The PDK used here is IHP SG13G2 with a modified .lib file: the timing, capacitance and power values were changed, while the .lef, .gds and wire RC files are unchanged. All results below are for the modified .lib, and differ from what the original PDK gives.

$ cat src/rtl/calc_pkg.sv
// Shared types and key codes for the calculator operand-entry path.
package calc_pkg;

  typedef enum logic [1:0] {
    OP_ADD = 2'd0,
    OP_SUB = 2'd1,
    OP_MUL = 2'd2,
    OP_DIV = 2'd3
  } opcode_e;

  typedef enum logic [1:0] {
    S_A   = 2'd0,
    S_OP  = 2'd1,
    S_B   = 2'd2,
    S_RES = 2'd3
  } state_e;

  localparam logic [3:0] KEY_MAX_DIGIT = 4'h9;
  localparam logic [3:0] KEY_ADD       = 4'hA;
  localparam logic [3:0] KEY_SUB       = 4'hB;
  localparam logic [3:0] KEY_MUL       = 4'hC;
  localparam logic [3:0] KEY_DIV       = 4'hD;
  localparam logic [3:0] KEY_EQ        = 4'hE;
  localparam logic [3:0] KEY_CLR       = 4'hF;

  // Operator keys are contiguous, so the offset from KEY_ADD is the opcode.
  function automatic opcode_e key_to_op(input logic [3:0] key);
    logic [3:0] diff;
    diff = key - KEY_ADD;
    return opcode_e'(diff[1:0]);
  endfunction

endpackage

$ cat src/rtl/detector_tecla.sv
// Rising-edge detector on the keypad ready level; one event per key press.
module detector_tecla (
  input  logic       clk,
  input  logic       rst_n,
  input  logic       ready,
  input  logic [3:0] tecla,
  output logic       evt,
  output logic [3:0] evt_key
);

  logic r1_q, r2_q;

  always_ff @(posedge clk or negedge rst_n) begin
    if (!rst_n) begin
      r1_q <= 1'b0;
      r2_q <= 1'b0;
    end else begin
      r1_q <= ready;
      r2_q <= r1_q;
    end
  end

  // The keypad controller has already registered tecla by the event cycle.
  assign evt     = r1_q & ~r2_q;
  assign evt_key = tecla;

endmodule

$ cat src/rtl/entrada_operandos.sv
// Key-event FSM: accumulates decimal operands, captures the operator and
// offers an operand/operator bundle to the arithmetic stage.
module entrada_operandos
  import calc_pkg::*;
#(
  parameter int unsigned MAX_DIGITS = 4,
  parameter int unsigned OPW        = 14
) (
  input  logic           clk,
  input  logic           rst_n,
  input  logic [3:0]     tecla,
  input  logic           ready,
  output logic [OPW-1:0] op_a,
  output logic [OPW-1:0] op_b,
  output logic [1:0]     opcode,
  output logic           calc_valid,
  input  logic           calc_ready,
  output logic [OPW-1:0] disp_value,
  output logic           disp_sel
);

  localparam int unsigned CntW = $clog2(MAX_DIGITS + 1);

  logic       evt;
  logic [3:0] evt_key;

  detector_tecla u_detector (
    .clk     (clk),
    .rst_n   (rst_n),
    .ready   (ready),
    .tecla   (tecla),
    .evt     (evt),
    .evt_key (evt_key)
  );

  state_e         state_q, state_d;
  logic [OPW-1:0] op_a_q, op_a_d;
  logic [OPW-1:0] op_b_q, op_b_d;
  opcode_e        opcode_q, opcode_d;
  logic           calc_valid_q, calc_valid_d;
  logic [CntW-1:0] cnt_q, cnt_d;

  logic           is_digit, is_op, cnt_full;
  logic [OPW-1:0] digit, acc_a, acc_b;

  assign is_digit = (evt_key <= KEY_MAX_DIGIT);
  assign is_op    = (evt_key >= KEY_ADD) && (evt_key <= KEY_DIV);
  assign cnt_full = (cnt_q >= CntW'(MAX_DIGITS));
  assign digit    = OPW'(evt_key);
  assign acc_a    = (op_a_q << 3) + (op_a_q << 1) + digit;
  assign acc_b    = (op_b_q << 3) + (op_b_q << 1) + digit;

  always_comb begin
    state_d      = state_q;
    op_a_d       = op_a_q;
    op_b_d       = op_b_q;
    opcode_d     = opcode_q;
    calc_valid_d = calc_valid_q;
    cnt_d        = cnt_q;

    if (evt && (evt_key == KEY_CLR)) begin
      // Clear takes precedence over a handshake in the same cycle.
      state_d      = S_A;
      op_a_d       = '0;
      op_b_d       = '0;
      opcode_d     = OP_ADD;
      calc_valid_d = 1'b0;
      cnt_d        = '0;
    end else begin
      unique case (state_q)
        S_A: begin
          if (evt && is_digit && !cnt_full) begin
            op_a_d = acc_a;
            cnt_d  = cnt_q + CntW'(1);
          end else if (evt && is_op) begin
            opcode_d = key_to_op(evt_key);
            state_d  = S_OP;
          end
        end
        S_OP: begin
          if (evt && is_op) begin
            opcode_d = key_to_op(evt_key);
          end else if (evt && is_digit) begin
            op_b_d  = digit;
            cnt_d   = CntW'(1);
            state_d = S_B;
          end
        end
        S_B: begin
          if (evt && is_digit && !cnt_full) begin
            op_b_d = acc_b;
            cnt_d  = cnt_q + CntW'(1);
          end else if (evt && (evt_key == KEY_EQ)) begin
            calc_valid_d = 1'b1;
            state_d      = S_RES;
          end
        end
        S_RES: begin
          // Bundle is frozen until accepted; key events are ignored here.
          if (calc_valid_q && calc_ready) begin
            calc_valid_d = 1'b0;
            op_a_d       = '0;
            op_b_d       = '0;
            cnt_d        = '0;
            state_d      = S_A;
          end
        end
        default: state_d = S_A;
      endcase
    end
  end

  always_ff @(posedge clk or negedge rst_n) begin
    if (!rst_n) begin
      state_q      <= S_A;
      op_a_q       <= '0;
      op_b_q       <= '0;
      opcode_q     <= OP_ADD;
      calc_valid_q <= 1'b0;
      cnt_q        <= '0;
    end else begin
      state_q      <= state_d;
      op_a_q       <= op_a_d;
      op_b_q       <= op_b_d;
      opcode_q     <= opcode_d;
      calc_valid_q <= calc_valid_d;
      cnt_q        <= cnt_d;
    end
  end

  assign op_a       = op_a_q;
  assign op_b       = op_b_q;
  assign opcode     = opcode_q;
  assign calc_valid = calc_valid_q;
  assign disp_sel   = (state_q == S_B) || (state_q == S_RES);
  assign disp_value = disp_sel ? op_b_q : op_a_q;

endmodule
$ cat config.mk
export PLATFORM = ihp-sg13g2
export DESIGN_NAME = entrada_operandos
export DESIGN_NICKNAME = d
export VERILOG_FILES = /design/src/rtl/calc_pkg.sv /design/src/rtl/detector_tecla.sv /design/src/rtl/entrada_operandos.sv
export SDC_FILE = /design/constraint.sdc
export NUM_CORES = 1
export LEC_CHECK = 0
export ABC_AREA = 1
export BUFFER_PORTS_ARGS = -buffer_cell sg13g2_buf_2
export CAP_MARGIN = 40
export CORE_MARGIN = 20
export CORE_UTILIZATION = 30
export DETAILED_ROUTE_END_ITERATION = 8
export LIB_FILES = /design/modified/sg13g2_stdcell_typ_1p20V_25C.lib
export PLACE_DENSITY_LB_ADDON = 0.05
export SYNTH_ARGS = -nofsm -noshare
export SYNTH_HDL_FRONTEND = slang
export SYNTH_SLANG_ARGS = --single-unit
export TNS_END_PERCENT = 1
$ cat constraint.sdc
create_clock -name clk -period 2 [get_ports clk]
set_input_delay 0.4 -clock clk [delete_from_list [all_inputs] [get_ports clk]]
set_output_delay 0.4 -clock clk [all_outputs]
set_load 0.01 [all_outputs]
$ cat ihp-sg13g2_excerpts/config.mk
# From ihp-sg13g2/config.mk (excerpt)
# The design's config.mk overrides what is set with ?=.
export DONT_USE_CELLS += \
sg13g2_lgcp_1 \
sg13g2_sighold \
sg13g2_slgcp_1 \
sg13g2_dfrbp_2
export CORE_MARGIN ?= 17.5
export PLACE_DENSITY ?= 0.65
export MIN_ROUTING_LAYER    ?= Metal2
export MAX_ROUTING_LAYER    ?= Metal5
$ cat ihp-sg13g2_excerpts/tech.lef
# From ihp-sg13g2/lef/sg13g2_tech.lef (excerpt)
LAYER Metal2
  TYPE ROUTING ;
  DIRECTION VERTICAL ;
  PITCH 0.48 ;
  WIDTH 0.20 ;
END Metal2
LAYER Metal3
  TYPE ROUTING ;
  DIRECTION HORIZONTAL ;
  PITCH 0.42 ;
  WIDTH 0.20 ;
END Metal3
LAYER Metal4
  TYPE ROUTING ;
  DIRECTION VERTICAL ;
  PITCH 0.48 ;
  WIDTH 0.20 ;
END Metal4
LAYER Metal5
  TYPE ROUTING ;
  DIRECTION HORIZONTAL ;
  PITCH 0.42 ;
  WIDTH 0.20 ;
END Metal5
# From ihp-sg13g2/lef/sg13g2_stdcell.lef (excerpt)
SITE CoreSite
  CLASS CORE ;
  SIZE 0.48 BY 3.78 ;
END CoreSite
$ cat ihp-sg13g2_excerpts/setRC.tcl
# From ihp-sg13g2/setRC.tcl (excerpt)
# kohm/um and pF/um, for estimates until the routed wires are extracted.
set_layer_rc -layer Metal2 -resistance 2.53519E-03 -capacitance 1.69121E-04
set_layer_rc -layer Metal3 -resistance 1.54329E-03 -capacitance 1.82832E-04
set_layer_rc -layer Metal4 -resistance 6.31424E-04 -capacitance 1.66454E-04
set_layer_rc -layer Metal5 -resistance 6.84051E-04 -capacitance 8.57431E-05
set_wire_rc -signal -resistance 2.07259E-03 -capacitance 1.73072E-04
set_wire_rc -clock -resistance 2.48603E-03 -capacitance 1.44812E-04
$ cat ihp-sg13g2_excerpts/modified/cells.lib
/* modified .lib: these are not the original PDK's values */
/* An excerpt, not the whole library; the values are the modified ones that the flow read. It holds,
   for a selection of cell families, the type with the most instances after synthesis (run 1). It
   also covers part of the worst setup path after layout (run 1). Some of that path's arcs have
   their delay table, with only the index points near the path's slews and loads. Of an arc's
   conditions, only those that set its delay on the path are kept. The other tables are samples, cut
   to their first index points. Everything else is left out. */
/* /design/modified/sg13g2_stdcell_typ_1p20V_25C.lib (modified) */
library (sg13g2_stdcell_typ_1p20V_25C) {
  delay_model : table_lookup;
  capacitive_load_unit (1,pf);
  leakage_power_unit : "1pW";
  time_unit : "1ns";
  voltage_unit : "1V";
  nom_voltage : 1.2;
  power_lut_template (POWER_7x7ds1) {
    variable_1 : input_transition_time;
    variable_2 : total_output_net_capacitance;
  }
  lu_table_template (TIMING_DELAY_7x7ds1) {
    variable_1 : input_net_transition;
    variable_2 : total_output_net_capacitance;
  }
  power_lut_template (passive_POWER_7x1ds1) {
    variable_1 : input_transition_time;
  }
  cell (sg13g2_a21oi_1) {
    area : 9.072;
    cell_leakage_power : 151.11;
    pin (Y) {
      direction : "output";
      function : "!((A1*A2)+B1)";
      timing () {
        related_pin : "A1";
        timing_sense : negative_unate;
        timing_type : combinational;
        cell_rise (TIMING_DELAY_7x7ds1) {
          index_1 ("0.0186, 0.0966");
          index_2 ("0.001, 0.0234, 0.039");
          values ( \
            "0.0853766, 0.325239, 0.4891", \
            "0.132219, 0.384315, 0.548947" \
          );
        }
      }
    }
    pin (A1) {
      direction : "input";
      capacitance : 0.00316462;
      rise_capacitance : 0.00313522;
      fall_capacitance : 0.00319402;
    }
    pin (A2) {
      direction : "input";
      capacitance : 0.00320196;
      rise_capacitance : 0.00325061;
      fall_capacitance : 0.00315332;
    }
    pin (B1) {
      direction : "input";
      capacitance : 0.0030222;
      rise_capacitance : 0.00309624;
      fall_capacitance : 0.00294818;
    }
  }
  cell (sg13g2_and3_1) {
    area : 12.7008;
    cell_leakage_power : 193.594;
    pin (X) {
      direction : "output";
      function : "(A*B*C)";
      timing () {
        related_pin : "A";
        timing_sense : positive_unate;
        timing_type : combinational;
        cell_rise (TIMING_DELAY_7x7ds1) {
          index_1 ("0.0186, 0.0966, 0.174");
          index_2 ("0.001, 0.0234");
          values ( \
            "0.118669, 0.218471", \
            "0.160644, 0.26112", \
            "0.191201, 0.293703" \
          );
        }
      }
    }
    pin (A) {
      direction : "input";
      capacitance : 0.00273858;
      rise_capacitance : 0.00273089;
      fall_capacitance : 0.00274626;
    }
    pin (B) {
      direction : "input";
      capacitance : 0.00271556;
      rise_capacitance : 0.00276105;
      fall_capacitance : 0.00267007;
    }
    pin (C) {
      direction : "input";
      capacitance : 0.00272428;
      rise_capacitance : 0.00278274;
      fall_capacitance : 0.00266582;
    }
  }
  cell (sg13g2_buf_2) {
    area : 9.072;
    pin (X) {
      direction : "output";
      function : "A";
      timing () {
        related_pin : "A";
        timing_sense : positive_unate;
        timing_type : combinational;
        cell_rise (TIMING_DELAY_7x7ds1) {
          index_1 ("0.0966, 0.174");
          index_2 ("0.001, 0.0468");
          values ( \
            "0.179536, 0.316268", \
            "0.226047, 0.365624" \
          );
        }
      }
    }
    pin (A) {
      direction : "input";
      capacitance : 0.00280261;
      rise_capacitance : 0.00284941;
      fall_capacitance : 0.00275581;
    }
  }
  cell (sg13g2_buf_4) {
    area : 14.5152;
    pin (X) {
      direction : "output";
      function : "A";
      timing () {
        related_pin : "A";
        timing_sense : positive_unate;
        timing_type : combinational;
        cell_rise (TIMING_DELAY_7x7ds1) {
          index_1 ("0.0186, 0.0966");
          index_2 ("0.001, 0.0936");
          values ( \
            "0.136056, 0.281226", \
            "0.216119, 0.36356" \
          );
        }
      }
    }
    pin (A) {
      direction : "input";
      capacitance : 0.0039613;
      rise_capacitance : 0.00412934;
      fall_capacitance : 0.00379327;
    }
  }
  cell (sg13g2_buf_8) {
    area : 23.5872;
    cell_leakage_power : 1738.65;
    pin (X) {
      direction : "output";
      function : "A";
      timing () {
        related_pin : "A";
        timing_sense : positive_unate;
        timing_type : combinational;
        cell_rise (TIMING_DELAY_7x7ds1) {
          index_1 ("0.0186, 0.0966");
          index_2 ("0.001, 0.1872");
          values ( \
            "0.107271, 0.247125", \
            "0.179863, 0.321974" \
          );
        }
      }
    }
    pin (A) {
      direction : "input";
      capacitance : 0.00916538;
      rise_capacitance : 0.00931847;
      fall_capacitance : 0.00901231;
    }
  }
  cell (sg13g2_dfrbpq_1) {
    area : 48.9888;
    cell_leakage_power : 816.826;
    pin (Q) {
      direction : "output";
      function : "IQ";
    }
    pin (CLK) {
      direction : "input";
      capacitance : 0.00337901;
      rise_capacitance : 0.00362261;
      fall_capacitance : 0.00309481;
      internal_power () {
        rise_power (passive_POWER_7x1ds1) {
          index_1 ("0.0186, 0.0966");
          values ( \
            "0.00817463, 0.00788877" \
          );
        }
      }
    }
    pin (D) {
      direction : "input";
      capacitance : 0.00173194;
      rise_capacitance : 0.00171963;
      fall_capacitance : 0.00174426;
    }
    pin (RESET_B) {
      direction : "input";
      capacitance : 0.00620573;
      rise_capacitance : 0.00621784;
      fall_capacitance : 0.00619562;
    }
    ff (IQ,IQN) {
      clear : "RESET_B'";
      clocked_on : "CLK";
      next_state : "D";
    }
  }
  cell (sg13g2_dfrbpq_2) {
    area : 50.8032;
    pin (Q) {
      direction : "output";
      function : "IQ";
      timing () {
        related_pin : "CLK";
        timing_sense : non_unate;
        timing_type : rising_edge;
        cell_rise (TIMING_DELAY_7x7ds1) {
          index_1 ("0.0966, 0.174");
          index_2 ("0.001, 0.0468");
          values ( \
            "0.227581, 0.307231", \
            "0.256094, 0.335726" \
          );
        }
      }
    }
    pin (CLK) {
      direction : "input";
      capacitance : 0.00339045;
      rise_capacitance : 0.00363447;
      fall_capacitance : 0.00310577;
    }
    pin (D) {
      direction : "input";
      capacitance : 0.0017364;
      rise_capacitance : 0.00172426;
      fall_capacitance : 0.00174855;
    }
    pin (RESET_B) {
      direction : "input";
      capacitance : 0.00625948;
      rise_capacitance : 0.00627212;
      fall_capacitance : 0.00624895;
    }
    ff (IQ,IQN) {
      clear : "RESET_B'";
      clocked_on : "CLK";
      next_state : "D";
    }
  }
  cell (sg13g2_inv_1) {
    area : 5.4432;
    cell_leakage_power : 78.754;
    pin (Y) {
      direction : "output";
      function : "!(A)";
      timing () {
        related_pin : "A";
        timing_sense : negative_unate;
        timing_type : combinational;
        cell_rise (TIMING_DELAY_7x7ds1) {
          index_1 ("0.0186, 0.0966, 0.174");
          index_2 ("0.001, 0.0234, 0.039");
          values ( \
            "0.0255002, 0.105272, 0.15889", \
            "0.0493934, 0.15795, 0.213704", \
            "0.0613295, 0.199677, 0.261934" \
          );
        }
      }
    }
    pin (A) {
      direction : "input";
      capacitance : 0.00335492;
      rise_capacitance : 0.00341546;
      fall_capacitance : 0.00329438;
    }
  }
  cell (sg13g2_mux2_1) {
    area : 18.144;
    cell_leakage_power : 391.679;
    pin (X) {
      direction : "output";
      function : "(!S*A0)+(S*A1)";
      timing () {
        related_pin : "A0";
        timing_sense : positive_unate;
        timing_type : combinational;
        cell_rise (TIMING_DELAY_7x7ds1) {
          index_1 ("0.0186, 0.0966");
          index_2 ("0.001, 0.0234");
          values ( \
            "0.0769849, 0.1458", \
            "0.111591, 0.18073" \
          );
        }
      }
    }
    pin (A0) {
      direction : "input";
      capacitance : 0.00286397;
      rise_capacitance : 0.0029077;
      fall_capacitance : 0.00282022;
    }
    pin (A1) {
      direction : "input";
      capacitance : 0.00297115;
      rise_capacitance : 0.00301471;
      fall_capacitance : 0.00292759;
    }
    pin (S) {
      direction : "input";
      capacitance : 0.00520182;
      rise_capacitance : 0.00524949;
      fall_capacitance : 0.00515415;
    }
  }
  cell (sg13g2_nand2_1) {
    area : 7.2576;
    cell_leakage_power : 171.428;
    pin (Y) {
      direction : "output";
      function : "!(A*B)";
      timing () {
        related_pin : "A";
        timing_sense : negative_unate;
        timing_type : combinational;
        cell_fall (TIMING_DELAY_7x7ds1) {
          index_1 ("0.0186, 0.0966, 0.174");
          index_2 ("0.001, 0.0234");
          values ( \
            "0.0298478, 0.122901", \
            "0.0524019, 0.163943", \
            "0.065115, 0.199186" \
          );
        }
      }
      internal_power () {
        related_pin : "B";
        rise_power (POWER_7x7ds1) {
          index_1 ("0.0186, 0.0966");
          index_2 ("0.001, 0.0234");
          values ( \
            "0.0020716, 0.00222829", \
            "0.00190959, 0.00208372" \
          );
        }
      }
    }
    pin (A) {
      direction : "input";
      capacitance : 0.00328996;
      rise_capacitance : 0.00333751;
      fall_capacitance : 0.00324241;
    }
    pin (B) {
      direction : "input";
      capacitance : 0.00339506;
      rise_capacitance : 0.00352947;
      fall_capacitance : 0.00326063;
    }
  }
  cell (sg13g2_nor2_1) {
    area : 7.2576;
    cell_leakage_power : 101.996;
    pin (Y) {
      direction : "output";
      function : "!(A+B)";
      timing () {
        related_pin : "A";
        timing_sense : negative_unate;
        timing_type : combinational;
        cell_rise (TIMING_DELAY_7x7ds1) {
          index_1 ("0.0186, 0.0966");
          index_2 ("0.001, 0.0234");
          values ( \
            "0.0423674, 0.174646", \
            "0.0662667, 0.20608" \
          );
        }
      }
    }
    pin (A) {
      direction : "input";
      capacitance : 0.0031319;
      rise_capacitance : 0.00310255;
      fall_capacitance : 0.00316126;
    }
    pin (B) {
      direction : "input";
      capacitance : 0.00300663;
      rise_capacitance : 0.00308255;
      fall_capacitance : 0.0029307;
    }
  }
  cell (sg13g2_o21ai_1) {
    area : 9.072;
    cell_leakage_power : 307.735;
    pin (Y) {
      direction : "output";
      function : "!((A1+A2)*B1)";
      timing () {
        related_pin : "B1";
        timing_sense : negative_unate;
        timing_type : combinational;
        when : "(!A1 * A2)";
        cell_rise (TIMING_DELAY_7x7ds1) {
          index_1 ("0.0186, 0.0966, 0.174");
          index_2 ("0.001, 0.0234");
          values ( \
            "0.0322399, 0.127751", \
            "0.0614902, 0.181125", \
            "0.0768901, 0.225643" \
          );
        }
      }
      internal_power () {
        related_pin : "B1";
        rise_power (POWER_7x7ds1) {
          index_1 ("0.0186, 0.0966, 0.174");
          index_2 ("0.001, 0.0234");
          values ( \
            "0.0012946, 0.00168719", \
            "0.00117737, 0.00150676", \
            "0.00129071, 0.00139619" \
          );
        }
      }
    }
    pin (A1) {
      direction : "input";
      capacitance : 0.00296696;
      rise_capacitance : 0.00304848;
      fall_capacitance : 0.00288545;
    }
    pin (A2) {
      direction : "input";
      capacitance : 0.00293973;
      rise_capacitance : 0.00310424;
      fall_capacitance : 0.00277522;
    }
    pin (B1) {
      direction : "input";
      capacitance : 0.00282447;
      rise_capacitance : 0.00290367;
      fall_capacitance : 0.00274528;
    }
  }
  cell (sg13g2_or2_1) {
    area : 9.072;
    cell_leakage_power : 157.406;
    pin (X) {
      direction : "output";
      function : "(A+B)";
      timing () {
        related_pin : "A";
        timing_sense : positive_unate;
        timing_type : combinational;
        cell_rise (TIMING_DELAY_7x7ds1) {
          index_1 ("0.0186, 0.0966, 0.174");
          index_2 ("0.001, 0.0234");
          values ( \
            "0.060876, 0.132128", \
            "0.101013, 0.17283", \
            "0.126897, 0.199653" \
          );
        }
      }
    }
    pin (A) {
      direction : "input";
      capacitance : 0.00212313;
      rise_capacitance : 0.002115;
      fall_capacitance : 0.00213124;
    }
    pin (B) {
      direction : "input";
      capacitance : 0.00197552;
      rise_capacitance : 0.00202011;
      fall_capacitance : 0.00193093;
    }
  }
  cell (sg13g2_xnor2_1) {
    area : 14.5152;
    cell_leakage_power : 447.964;
    pin (Y) {
      direction : "output";
      function : "!(A^B)";
      timing () {
        related_pin : "A";
        timing_sense : non_unate;
        timing_type : combinational;
        cell_rise (TIMING_DELAY_7x7ds1) {
          index_1 ("0.0186, 0.0966");
          index_2 ("0.001, 0.0234, 0.039");
          values ( \
            "0.0902975, 0.309449, 0.458736", \
            "0.136017, 0.362848, 0.512739" \
          );
        }
      }
    }
    pin (A) {
      direction : "input";
      capacitance : 0.00511583;
      rise_capacitance : 0.00514603;
      fall_capacitance : 0.00508563;
    }
    pin (B) {
      direction : "input";
      capacitance : 0.00463036;
      rise_capacitance : 0.00464975;
      fall_capacitance : 0.00461098;
    }
  }
}
Results with the modified .lib:
# Cells and area after synthesis (run 1), for the excerpt's cell types
[synth_cell_usage] cell="nand2_1" count=114 total_area_um2=827.4
[synth_cell_usage] cell="inv_1" count=61 total_area_um2=332.0
[synth_cell_usage] cell="o21ai_1" count=59 total_area_um2=535.2
[synth_cell_usage] cell="nor2_1" count=44 total_area_um2=319.3
[synth_cell_usage] cell="dfrbpq_1" count=38 total_area_um2=1861.6
[synth_cell_usage] cell="xnor2_1" count=13 total_area_um2=188.7
[synth_cell_usage] cell="a21oi_1" count=13 total_area_um2=117.9
[synth_cell_usage] cell="buf_8" count=5 total_area_um2=117.9
[synth_cell_usage] cell="mux2_1" count=4 total_area_um2=72.6
[synth_cell_usage] cell="and3_1" count=4 total_area_um2=50.8
[synth_cell_usage] cell="buf_2" count=2 total_area_um2=18.1
[synth_cell_usage] cell="buf_4" count=1 total_area_um2=14.5
[synth_cell_usage] cell="or2_1" count=1 total_area_um2=9.1
[synth_cell_usage] cell="types not in the excerpt (20)" count=121 total_area_um2=1320.8
[synth_cell_usage] cell="all cells" count=480 total_area_um2=5786.0

# Worst setup path after layout (run 1), arc by arc
# Loads are pin plus wire capacitance. Wire resistance can move a delay away from a plain table lookup.
[layout_path_start] path_kind="register to output" launch_clock_arrival_ns=0.4961
[layout_arcs] cell="dfrbpq_2" arc="CLK -> Q" edge_in_out="rise -> rise" input_wire_delay_ns=0.0000 in_slew_ns=0.0975 load_pF=0.0283 cell_delay_ns=0.2750 out_arrival_ns=0.7711
[layout_arcs] cell="buf_8" arc="A -> X" edge_in_out="rise -> rise" input_wire_delay_ns=0.0004 in_slew_ns=0.0761 load_pF=0.0355 cell_delay_ns=0.1867 out_arrival_ns=0.9582
[layout_arcs] cell="buf_4" arc="A -> X" edge_in_out="rise -> rise" input_wire_delay_ns=0.0010 in_slew_ns=0.0623 load_pF=0.0385 cell_delay_ns=0.2398 out_arrival_ns=1.1990
[layout_arcs] cell="nand2_1" arc="A -> Y" edge_in_out="rise -> fall" input_wire_delay_ns=0.0007 in_slew_ns=0.1043 load_pF=0.0034 cell_delay_ns=0.0659 out_arrival_ns=1.2657
[layout_arcs] cell="o21ai_1" arc="B1 -> Y" edge_in_out="fall -> rise" input_wire_delay_ns=0.0000 in_slew_ns=0.0462 load_pF=0.0052 cell_delay_ns=0.0623 out_arrival_ns=1.3280
[layout_arcs] cell="buf_2" arc="A -> X" edge_in_out="rise -> rise" input_wire_delay_ns=0.0001 in_slew_ns=0.1146 load_pF=0.0144 cell_delay_ns=0.2304 out_arrival_ns=1.5584
[layout_path_end] t_arrival_ns=1.5586 required_time_ns=1.6000 path_slack_ns=0.0414

Results with the modified .lib:
==> reports/qor.json, run 1 <==
{
  "finalSetupViolations": {"value": 0},
  "remaining_drc_errors": {"value": 0},
  "io_buffers": {"value": 53},
  "cts_inserted_buffers": {"value": 9},
  "fillers": {"value": 1279},
  "finalWorstPathRequiredPeriod": {"value": 1.96, "unit": "ns"},
  "pin_count_of_the_biggest_net_entering_global_routing": {"value": 9},
  "worst_ep_arrival_time": {"value": 1.56, "unit": "ns"},
  "register_area": {"value": 1870, "unit": "um2"},
  "die_h": {"value": 179, "unit": "um"},
  "vias_per_cell": {"value": 5.40},
  "post_synthesis_instance_area": {"value": 5790, "unit": "um2"},
  "setup.worst_path.class": {"value": "flop to output port"},
  "tap-cell-count": {"value": 0},
  "reg2reg_to": {"value": "op_b[12]"},
  "vdd_ir_drop_max": {"value": 0.0247, "unit": "V"},
  "skew": {"value": 0.0138, "unit": "ns"},
  "cts_tree": {"value": "built"},
  "yosys_warnings": {"value": 1},
  "timing_max_transition_violations_final": {"value": 0},
  "cts.root.buffer_cell": {"value": "sg13g2_buf_4"},
  "dpl-instance-area": {"value": 6740, "unit": "um2"},
  "grt_overflow_total": {"value": 0},
  "nets_finish": {"value": 616},
  "area_of_the_multi_input_gates": {"value": 3260, "unit": "um2"},
  "rsz0062_at_grt": {"value": "yes"},
  "crit_slowest_cell": {"value": "sg13g2_dfrbpq_2"},
  "routed_wire_length_per_instance": {"value": 22.1, "unit": "um"},
  "layout-drive-gt1-share": {"value": 20.2, "unit": "%"},
  "power_density": {"value": 575, "unit": "nW/um2"},
  "ys_seq_elements": {"value": 38},
  "floorplan.die_area": {"value": 32000, "unit": "um2"},
  "detail_route.wirelength": {"value": 13400, "unit": "um"},
  "std_cell_rows": {"value": 36},
  "drt_pass1_iterations": {"value": 4},
  "worst-r2r-setup-slack": {"value": 0.19, "unit": "ns"},
  "grt.total_usage": {"value": 5.98, "unit": "%"},
  "antenna_cells": {"value": 0},
  "fanout_violations": {"value": 0},
  "worst_hold_startpoint": {"value": "u_detector.r1_q"},
  "floorplan.die.width": {"value": 179, "unit": "um"},
  "utilization": {"value": 37.0, "unit": "%"},
  "cp_slowest_stage_delay": {"value": 0.28, "unit": "ns"},
  "start_util": {"value": 30.8, "unit": "%"},
  "final_hold_viol_count": {"value": 0},
  "whs_endpoint": {"value": "u_detector.r2_q"},
  "route.antenna.remaining_nets": {"value": 0},
  "hold_slack": {"value": 0.247, "unit": "ns"},
  "critical_path.startpoint_type": {"value": "flop"},
  "antenna_violations_before_repair": {"value": 0},
  "cts.htree.levels": {"value": 3},
  "worst_skew_pair.late_latency": {"value": 0.50, "unit": "ns"},
  "drt-initial-drc-count": {"value": 104},
  "worstReg2RegStart": {"value": "op_b[3]"},
  "io_pins": {"value": 54},
  "tcrit_tclk_final": {"value": 97.9, "unit": "%"},
  "first_global_vias": {"value": 3493},
  "placeableCoreArea": {"value": 18800, "unit": "um2"},
  "synth_top_area_share": {"value": 32.2, "unit": "%"},
  "postSynthCellCount": {"value": 480},
  "crit_chain": {"value": "buf_8 > buf_4 > nand2_1 > o21ai_1 > buf_2"},
  "reg2reg_depth": {"value": 18},
  "flow.area_growth_from_synthesis": {"value": 20.4, "unit": "%"},
  "capturing_element_type_of_the_critical_path": {"value": "output port"},
  "max-slew-margin-rel": {"value": 80.8, "unit": "%"},
  "synth.avg_cell_area": {"value": 12.1, "unit": "um2"},
  "cts.path.max_buffers": {"value": 2},
  "cp_top_delay_family": {"value": "buffers and inverters"},
  "outcome": {"value": "finished clean"},
  "last_weighted_congestion_value_of_the_routability_driven_placer": {"value": 0.500},
  "final_common_cell": {"value": "sg13g2_nand2_1"},
  "synth.largest_area_cell": {"value": "sg13g2_dfrbpq_1"},
  "layout_common_cells": {"value": "sg13g2_nand2_1 (114), sg13g2_inv_1 (61), sg13g2_buf_2 (61)"},
  "fmaxAchievable": {"value": 511, "unit": "MHz"},
  "synth.top_cells.by_area": {"value": "sg13g2_dfrbpq_1 (32%), sg13g2_nand2_1 (14%), sg13g2_o21ai_1 (9.3%)"},
  "post-dp-hpwl": {"value": 11200, "unit": "um"},
  "timing.hold.worst_path_depth": {"value": 0},
  "timing_worst_slew_pin_value": {"value": 0.482, "unit": "ns"},
  "yosys.cell_types.count": {"value": 33},
  "layout_setup_ws": {"value": 0.0414, "unit": "ns"},
  "worst-endpoint-required": {"value": 1.60, "unit": "ns"},
  "path_buf_inv": {"value": 3},
  "clock_sink_count": {"value": 38},
  "max_cap_viol_count": {"value": 0},
  "vias": {"value": 3286},
  "synthesis.nets": {"value": 488},
  "crit_fanout": {"value": 8},
  "preCtsSetupSlack": {"value": -0.336, "unit": "ns"},
  "timing.hold.worst.class": {"value": "flop to flop"},
  "layout.cell_area.non_filler": {"value": 6970, "unit": "um2"},
  "global_route_wire_length_before_repair": {"value": 21800, "unit": "um"},
  "ys_seq_area_share": {"value": 32.2, "unit": "%"},
  "leakagePower": {"value": 1300, "unit": "nW"},
  "cts.clk_slew.worst_paths": {"value": 0.10, "unit": "ns"}
}
## per-stage QoR
stage	TNS (ns)	power (W)	instances
floorplan	0	0.00274	480
global placement	-5.63	0.00361	594
detailed placement	-6.15	0.00363	594
CTS	-0.0326	0.00403	606
global route	-1.24	0.00440	608
finish	0	0.00401	608
## cell families after synthesis
group | count (synthesis) | share of synthesized area (%)
simple gates | 257 | 36.9
buf+inv | 81 | 11.6
compound gates | 79 | 12.8
mux | 4 | 1.25
xor+xnor | 21 | 5.27
flops | 38 | 32.2
## state kept, by name, indices dropped and copies added (netlist names)
signal           cells
op_a                14
op_b                14
cnt_q                3
opcode               2
state_q              2
calc_valid           1
u_detector.r1_q      1
u_detector.r2_q      1
## synthesized netlist by cell type (all sizes together)
master	instances
or2	1
xnor2	13
nand3	43
and2	4
nand2b	4
a21o	4
buf	14
nor2b	11
a21oi	14
mux2	4
and3	4
dfrbpq	38
nand2	124
nor2	52
a22oi	2
xor2	8
nand4	2
nand3b	4
nor3	8
inv	67
o21ai	59
## worst max path at each step
stage,depth (start not counted),start,slack (ns),to
final,5,state_q[1],0.04,disp_value[10]
after global routing,5,state_q[1],-0.10,disp_value[7]
after global placement,20,tecla[3],-0.34,op_b[12]
after CTS,4,state_q[1],-0.02,disp_value[2]
after floorplan,14,tecla[3],0.11,op_a[6]
after detailed placement,19,tecla[3],-0.34,op_a[12]
## area by class of cell
| type | instances | area share, % |
|---|---|---|
| Multi-Input combinational cell | 361 | 46.7 |
| Sequential cell | 38 | 26.9 |
| Timing Repair Buffer | 131 | 18.5 |
| Inverter | 67 | 5.81 |
| Clock buffer | 9 | 1.88 |
| Clock inverter | 2 | 0.156 |
## per-layer routing
layer | vias up | routed length (um) | track usage (%)
Metal5 | - | 0 | 0
Metal2 | 1435 | 7150 | 14.8
Metal4 | 0 | 153 | 0.0287
Metal3 | 35 | 6150 | 9.67
Metal1 | 1816 | - | -
## where the power goes
part | switching (W) | internal (W)
registers | 0.000234 | 0.00104
logic | 0.00132 | 0.00104
clock network | 0.000208 | 0.000170
## what timing repair did
action                                  CTS  global route
pin swaps                                 0             1
endpoints found under the setup margin   14            26
resized for setup                         3            12
hold buffers                              0             1
endpoints found under the hold margin     0             1
setup buffers                             1             1
No activity file was read; power rests on OpenSTA's default activity.
==> run 2, diff against run 1 <==
- PLACE_DENSITY_LB_ADDON: 0.05 -> not set
Results with the modified .lib:
==> run 2 against run 1 <==
Compared with the run above: clock power rose by 3%; critical path type unchanged; fmax fell by 0.49%; largest cell class unchanged; cell area rose by 0.13%; clock skew rose by 0.0029 ns.
==> reports/qor.json, run 2 (synthesized netlist as in run 1, its figures left out) <==
{
  "routed_wire_length_per_instance": {"value": 21.3, "unit": "um", "change": "-3.8%"},
  "route.antenna.remaining_nets": {"value": 0, "change": "unchanged"},
  "fmaxAchievable": {"value": 508, "unit": "MHz", "change": "-0.49%"},
  "cts.root.buffer_cell": {"value": "sg13g2_buf_4"},
  "leakagePower": {"value": 1300, "unit": "nW", "change": "-0.11%"},
  "final_hold_viol_count": {"value": 0, "change": "unchanged"},
  "last_weighted_congestion_value_of_the_routability_driven_placer": {"value": 0.507, "change": "+1.3%"},
  "worst-r2r-setup-slack": {"value": 0.12, "unit": "ns", "change": "-0.07 ns"},
  "grt.total_usage": {"value": 5.60, "unit": "%", "change": "-0.38 points"},
  "global_route_wire_length_before_repair": {"value": 20700, "unit": "um", "change": "-4.9%"},
  "worstReg2RegStart": {"value": "u_detector.r1_q"},
  "remaining_drc_errors": {"value": 0, "change": "unchanged"},
  "outcome": {"value": "finished clean"},
  "first_global_vias": {"value": 3376, "change": "-3.3%"},
  "tcrit_tclk_final": {"value": 98.4, "unit": "%", "change": "+0.49 points"},
  "cts_inserted_buffers": {"value": 9, "change": "unchanged"},
  "timing.hold.worst.class": {"value": "input port to flop"},
  "grt_overflow_total": {"value": 0, "change": "unchanged"},
  "drt_pass1_iterations": {"value": 4, "change": "unchanged"},
  "timing_max_transition_violations_final": {"value": 0, "change": "unchanged"},
  "cts_tree": {"value": "built"},
  "preCtsSetupSlack": {"value": -0.308, "unit": "ns", "change": "+0.0275 ns"},
  "timing_worst_slew_pin_value": {"value": 0.396, "unit": "ns", "change": "-0.0857 ns"},
  "setup_crit_start": {"value": "state_q[1]"},
  "pin_count_of_the_biggest_net_entering_global_routing": {"value": 9, "change": "unchanged"},
  "fanout_violations": {"value": 0, "change": "unchanged"},
  "setup_total_negative_slack": {"value": 0, "unit": "ns", "change": "unchanged"},
  "vdd_ir_drop_max": {"value": 0.00733, "unit": "V", "change": "-70%"},
  "worst-endpoint-required": {"value": 1.60, "unit": "ns", "change": "about the same"},
  "layout-drive-gt1-share": {"value": 19.7, "unit": "%", "change": "-0.56 points"},
  "layout_setup_ws": {"value": 0.0317, "unit": "ns", "change": "-0.00973 ns"},
  "skew": {"value": 0.0168, "unit": "ns", "change": "+0.00293 ns"},
  "die_h": {"value": 179, "unit": "um", "change": "unchanged"},
  "power_density": {"value": 582, "unit": "nW/um2", "change": "+1.2%"},
  "rsz0062_at_grt": {"value": "yes"},
  "vias_per_cell": {"value": 5.54, "change": "+2.5%"},
  "worst_ep_arrival_time": {"value": 1.57, "unit": "ns", "change": "about the same"},
  "flow.area_growth_from_synthesis": {"value": 20.6, "unit": "%"},
  "max-slew-margin-rel": {"value": 84.2, "unit": "%", "change": "+3.4 points"},
  "numPlacedInstances": {"value": 597, "change": "+0.51%"},
  "final_standard_cell_count_with_taps_included_and_fillers_excluded": {"value": 610, "change": "+0.33%"},
  "finalWorstPathRequiredPeriod": {"value": 1.97, "unit": "ns", "change": "+0.00973 ns"},
  "start_util": {"value": 30.8, "unit": "%", "change": "unchanged"},
  "max_cap_viol_count": {"value": 0, "change": "unchanged"},
  "power": {"value": 0.00406, "unit": "W", "change": "+1.3%"},
  "placeableCoreArea": {"value": 18800, "unit": "um2", "change": "unchanged"},
  "nets_finish": {"value": 618, "change": "+0.32%"},
  "reg2reg_depth": {"value": 10, "change": "-8"},
  "floorplan.die.width": {"value": 179, "unit": "um", "change": "unchanged"},
  "hold_slack": {"value": 0.138, "unit": "ns", "change": "-0.108 ns"},
  "clock_sink_count": {"value": 38, "change": "unchanged"},
  "cts.htree.levels": {"value": 3, "change": "unchanged"},
  "floorplan.die_area": {"value": 32000, "unit": "um2", "change": "unchanged"},
  "tap-cell-count": {"value": 0, "change": "unchanged"},
  "drt-initial-drc-count": {"value": 190, "change": "+83%"},
  "io_pins": {"value": 54, "change": "unchanged"},
  "final_common_cell": {"value": "sg13g2_nand2_1"},
  "io_buffers": {"value": 53, "change": "unchanged"},
  "finalSetupViolations": {"value": 0, "change": "unchanged"},
  "std_cell_rows": {"value": 36, "change": "unchanged"},
  "cts.path.max_buffers": {"value": 2, "change": "unchanged"},
  "cts.clk_slew.worst_paths": {"value": 0.10, "unit": "ns", "change": "about the same"},
  "crit_fanout": {"value": 6, "change": "-2"},
  "capturing_element_type_of_the_critical_path": {"value": "output port"},
  "antenna_violations_before_repair": {"value": 0, "change": "unchanged"},
  "setup.worst_path.class": {"value": "flop to output port"},
  "detail_route.wirelength": {"value": 13000, "unit": "um", "change": "-3.5%"},
  "antenna_cells": {"value": 0, "change": "unchanged"},
  "reg2reg_to": {"value": "op_a[3]"},
  "post-dp-hpwl": {"value": 10400, "unit": "um", "change": "-6.6%"},
  "worstSetupEndpoint": {"value": "disp_sel"},
  "worst_skew_pair.late_latency": {"value": 0.52, "unit": "ns", "change": "+0.02 ns"},
  "critical_path.startpoint_type": {"value": "flop"},
  "layout_common_cells": {"value": "sg13g2_nand2_1 (114), sg13g2_buf_2 (63), sg13g2_inv_1 (61)"},
  "vias": {"value": 3378, "change": "+2.8%"}
}
==> run 2: metal layers <==
metal | routed length (um) | vias to the layer above | track usage [%]
Metal1 | - | 1822 | -
Metal2 | 7040 | 1494 | 14.0
Metal5 | 0 | - | 0
Metal4 | 255 | 0 | 0.301
Metal3 | 5690 | 62 | 8.71
==> run 2: layout make-up <==
cell class	count	area, um2
fillers	1290	11800
multi-input cells	361	3260
flip-flops and latches	38	1870
repair buffers	133	1300
inverters	67	405
clock buffers	9	131
clock inverters	2	10.9
==> run 2: where the power goes <==
group          internal (W)  switching (W)  total [W]
clock              0.000171       0.000220   0.000391
sequential          0.00103       0.000232    0.00127
combinational       0.00106        0.00134    0.00240
==> run 2: repair_timing <==
action / in CTS / in global routing
gates resized for setup: 5 / 18
hold buffers: 1 / 0
hold endpoints to repair: 1 / 0
pin swaps: 2 / 6
setup buffers: 1 / 0
setup endpoints to repair: 14 / 22
==> run 2: stage by stage <==
stage / instance area [um2] / utilization [%]
2_1_floorplan: 5790 / -
3_3_place_gp: 6660 / 35.4
3_5_place_dp: 6660 / 35.4
4_1_cts: 6840 / 36.4
5_1_grt: 6980 / 37.1
6_report: 6980 / 37.1
==> run 2: worst min-delay path by stage <==
stage / startpoint / slack [ns] / depth (start not counted) / to
floorplan: u_detector.r1_q / 0.21 / 0 / u_detector.r2_q
global placement: u_detector.r1_q / 0.22 / 0 / u_detector.r2_q
detailed placement: u_detector.r1_q / 0.22 / 0 / u_detector.r2_q
CTS: tecla[0] / 0.11 / 3 / opcode[0]
global route: tecla[0] / 0.11 / 3 / opcode[0]
finish: tecla[0] / 0.14 / 3 / opcode[0]
==> run 2: critical path: stages (launching register included) <==
cell	delay, ns
sg13g2_dfrbpq_2	0.30
sg13g2_buf_2	0.27
sg13g2_buf_1	0.25
sg13g2_buf_2	0.23
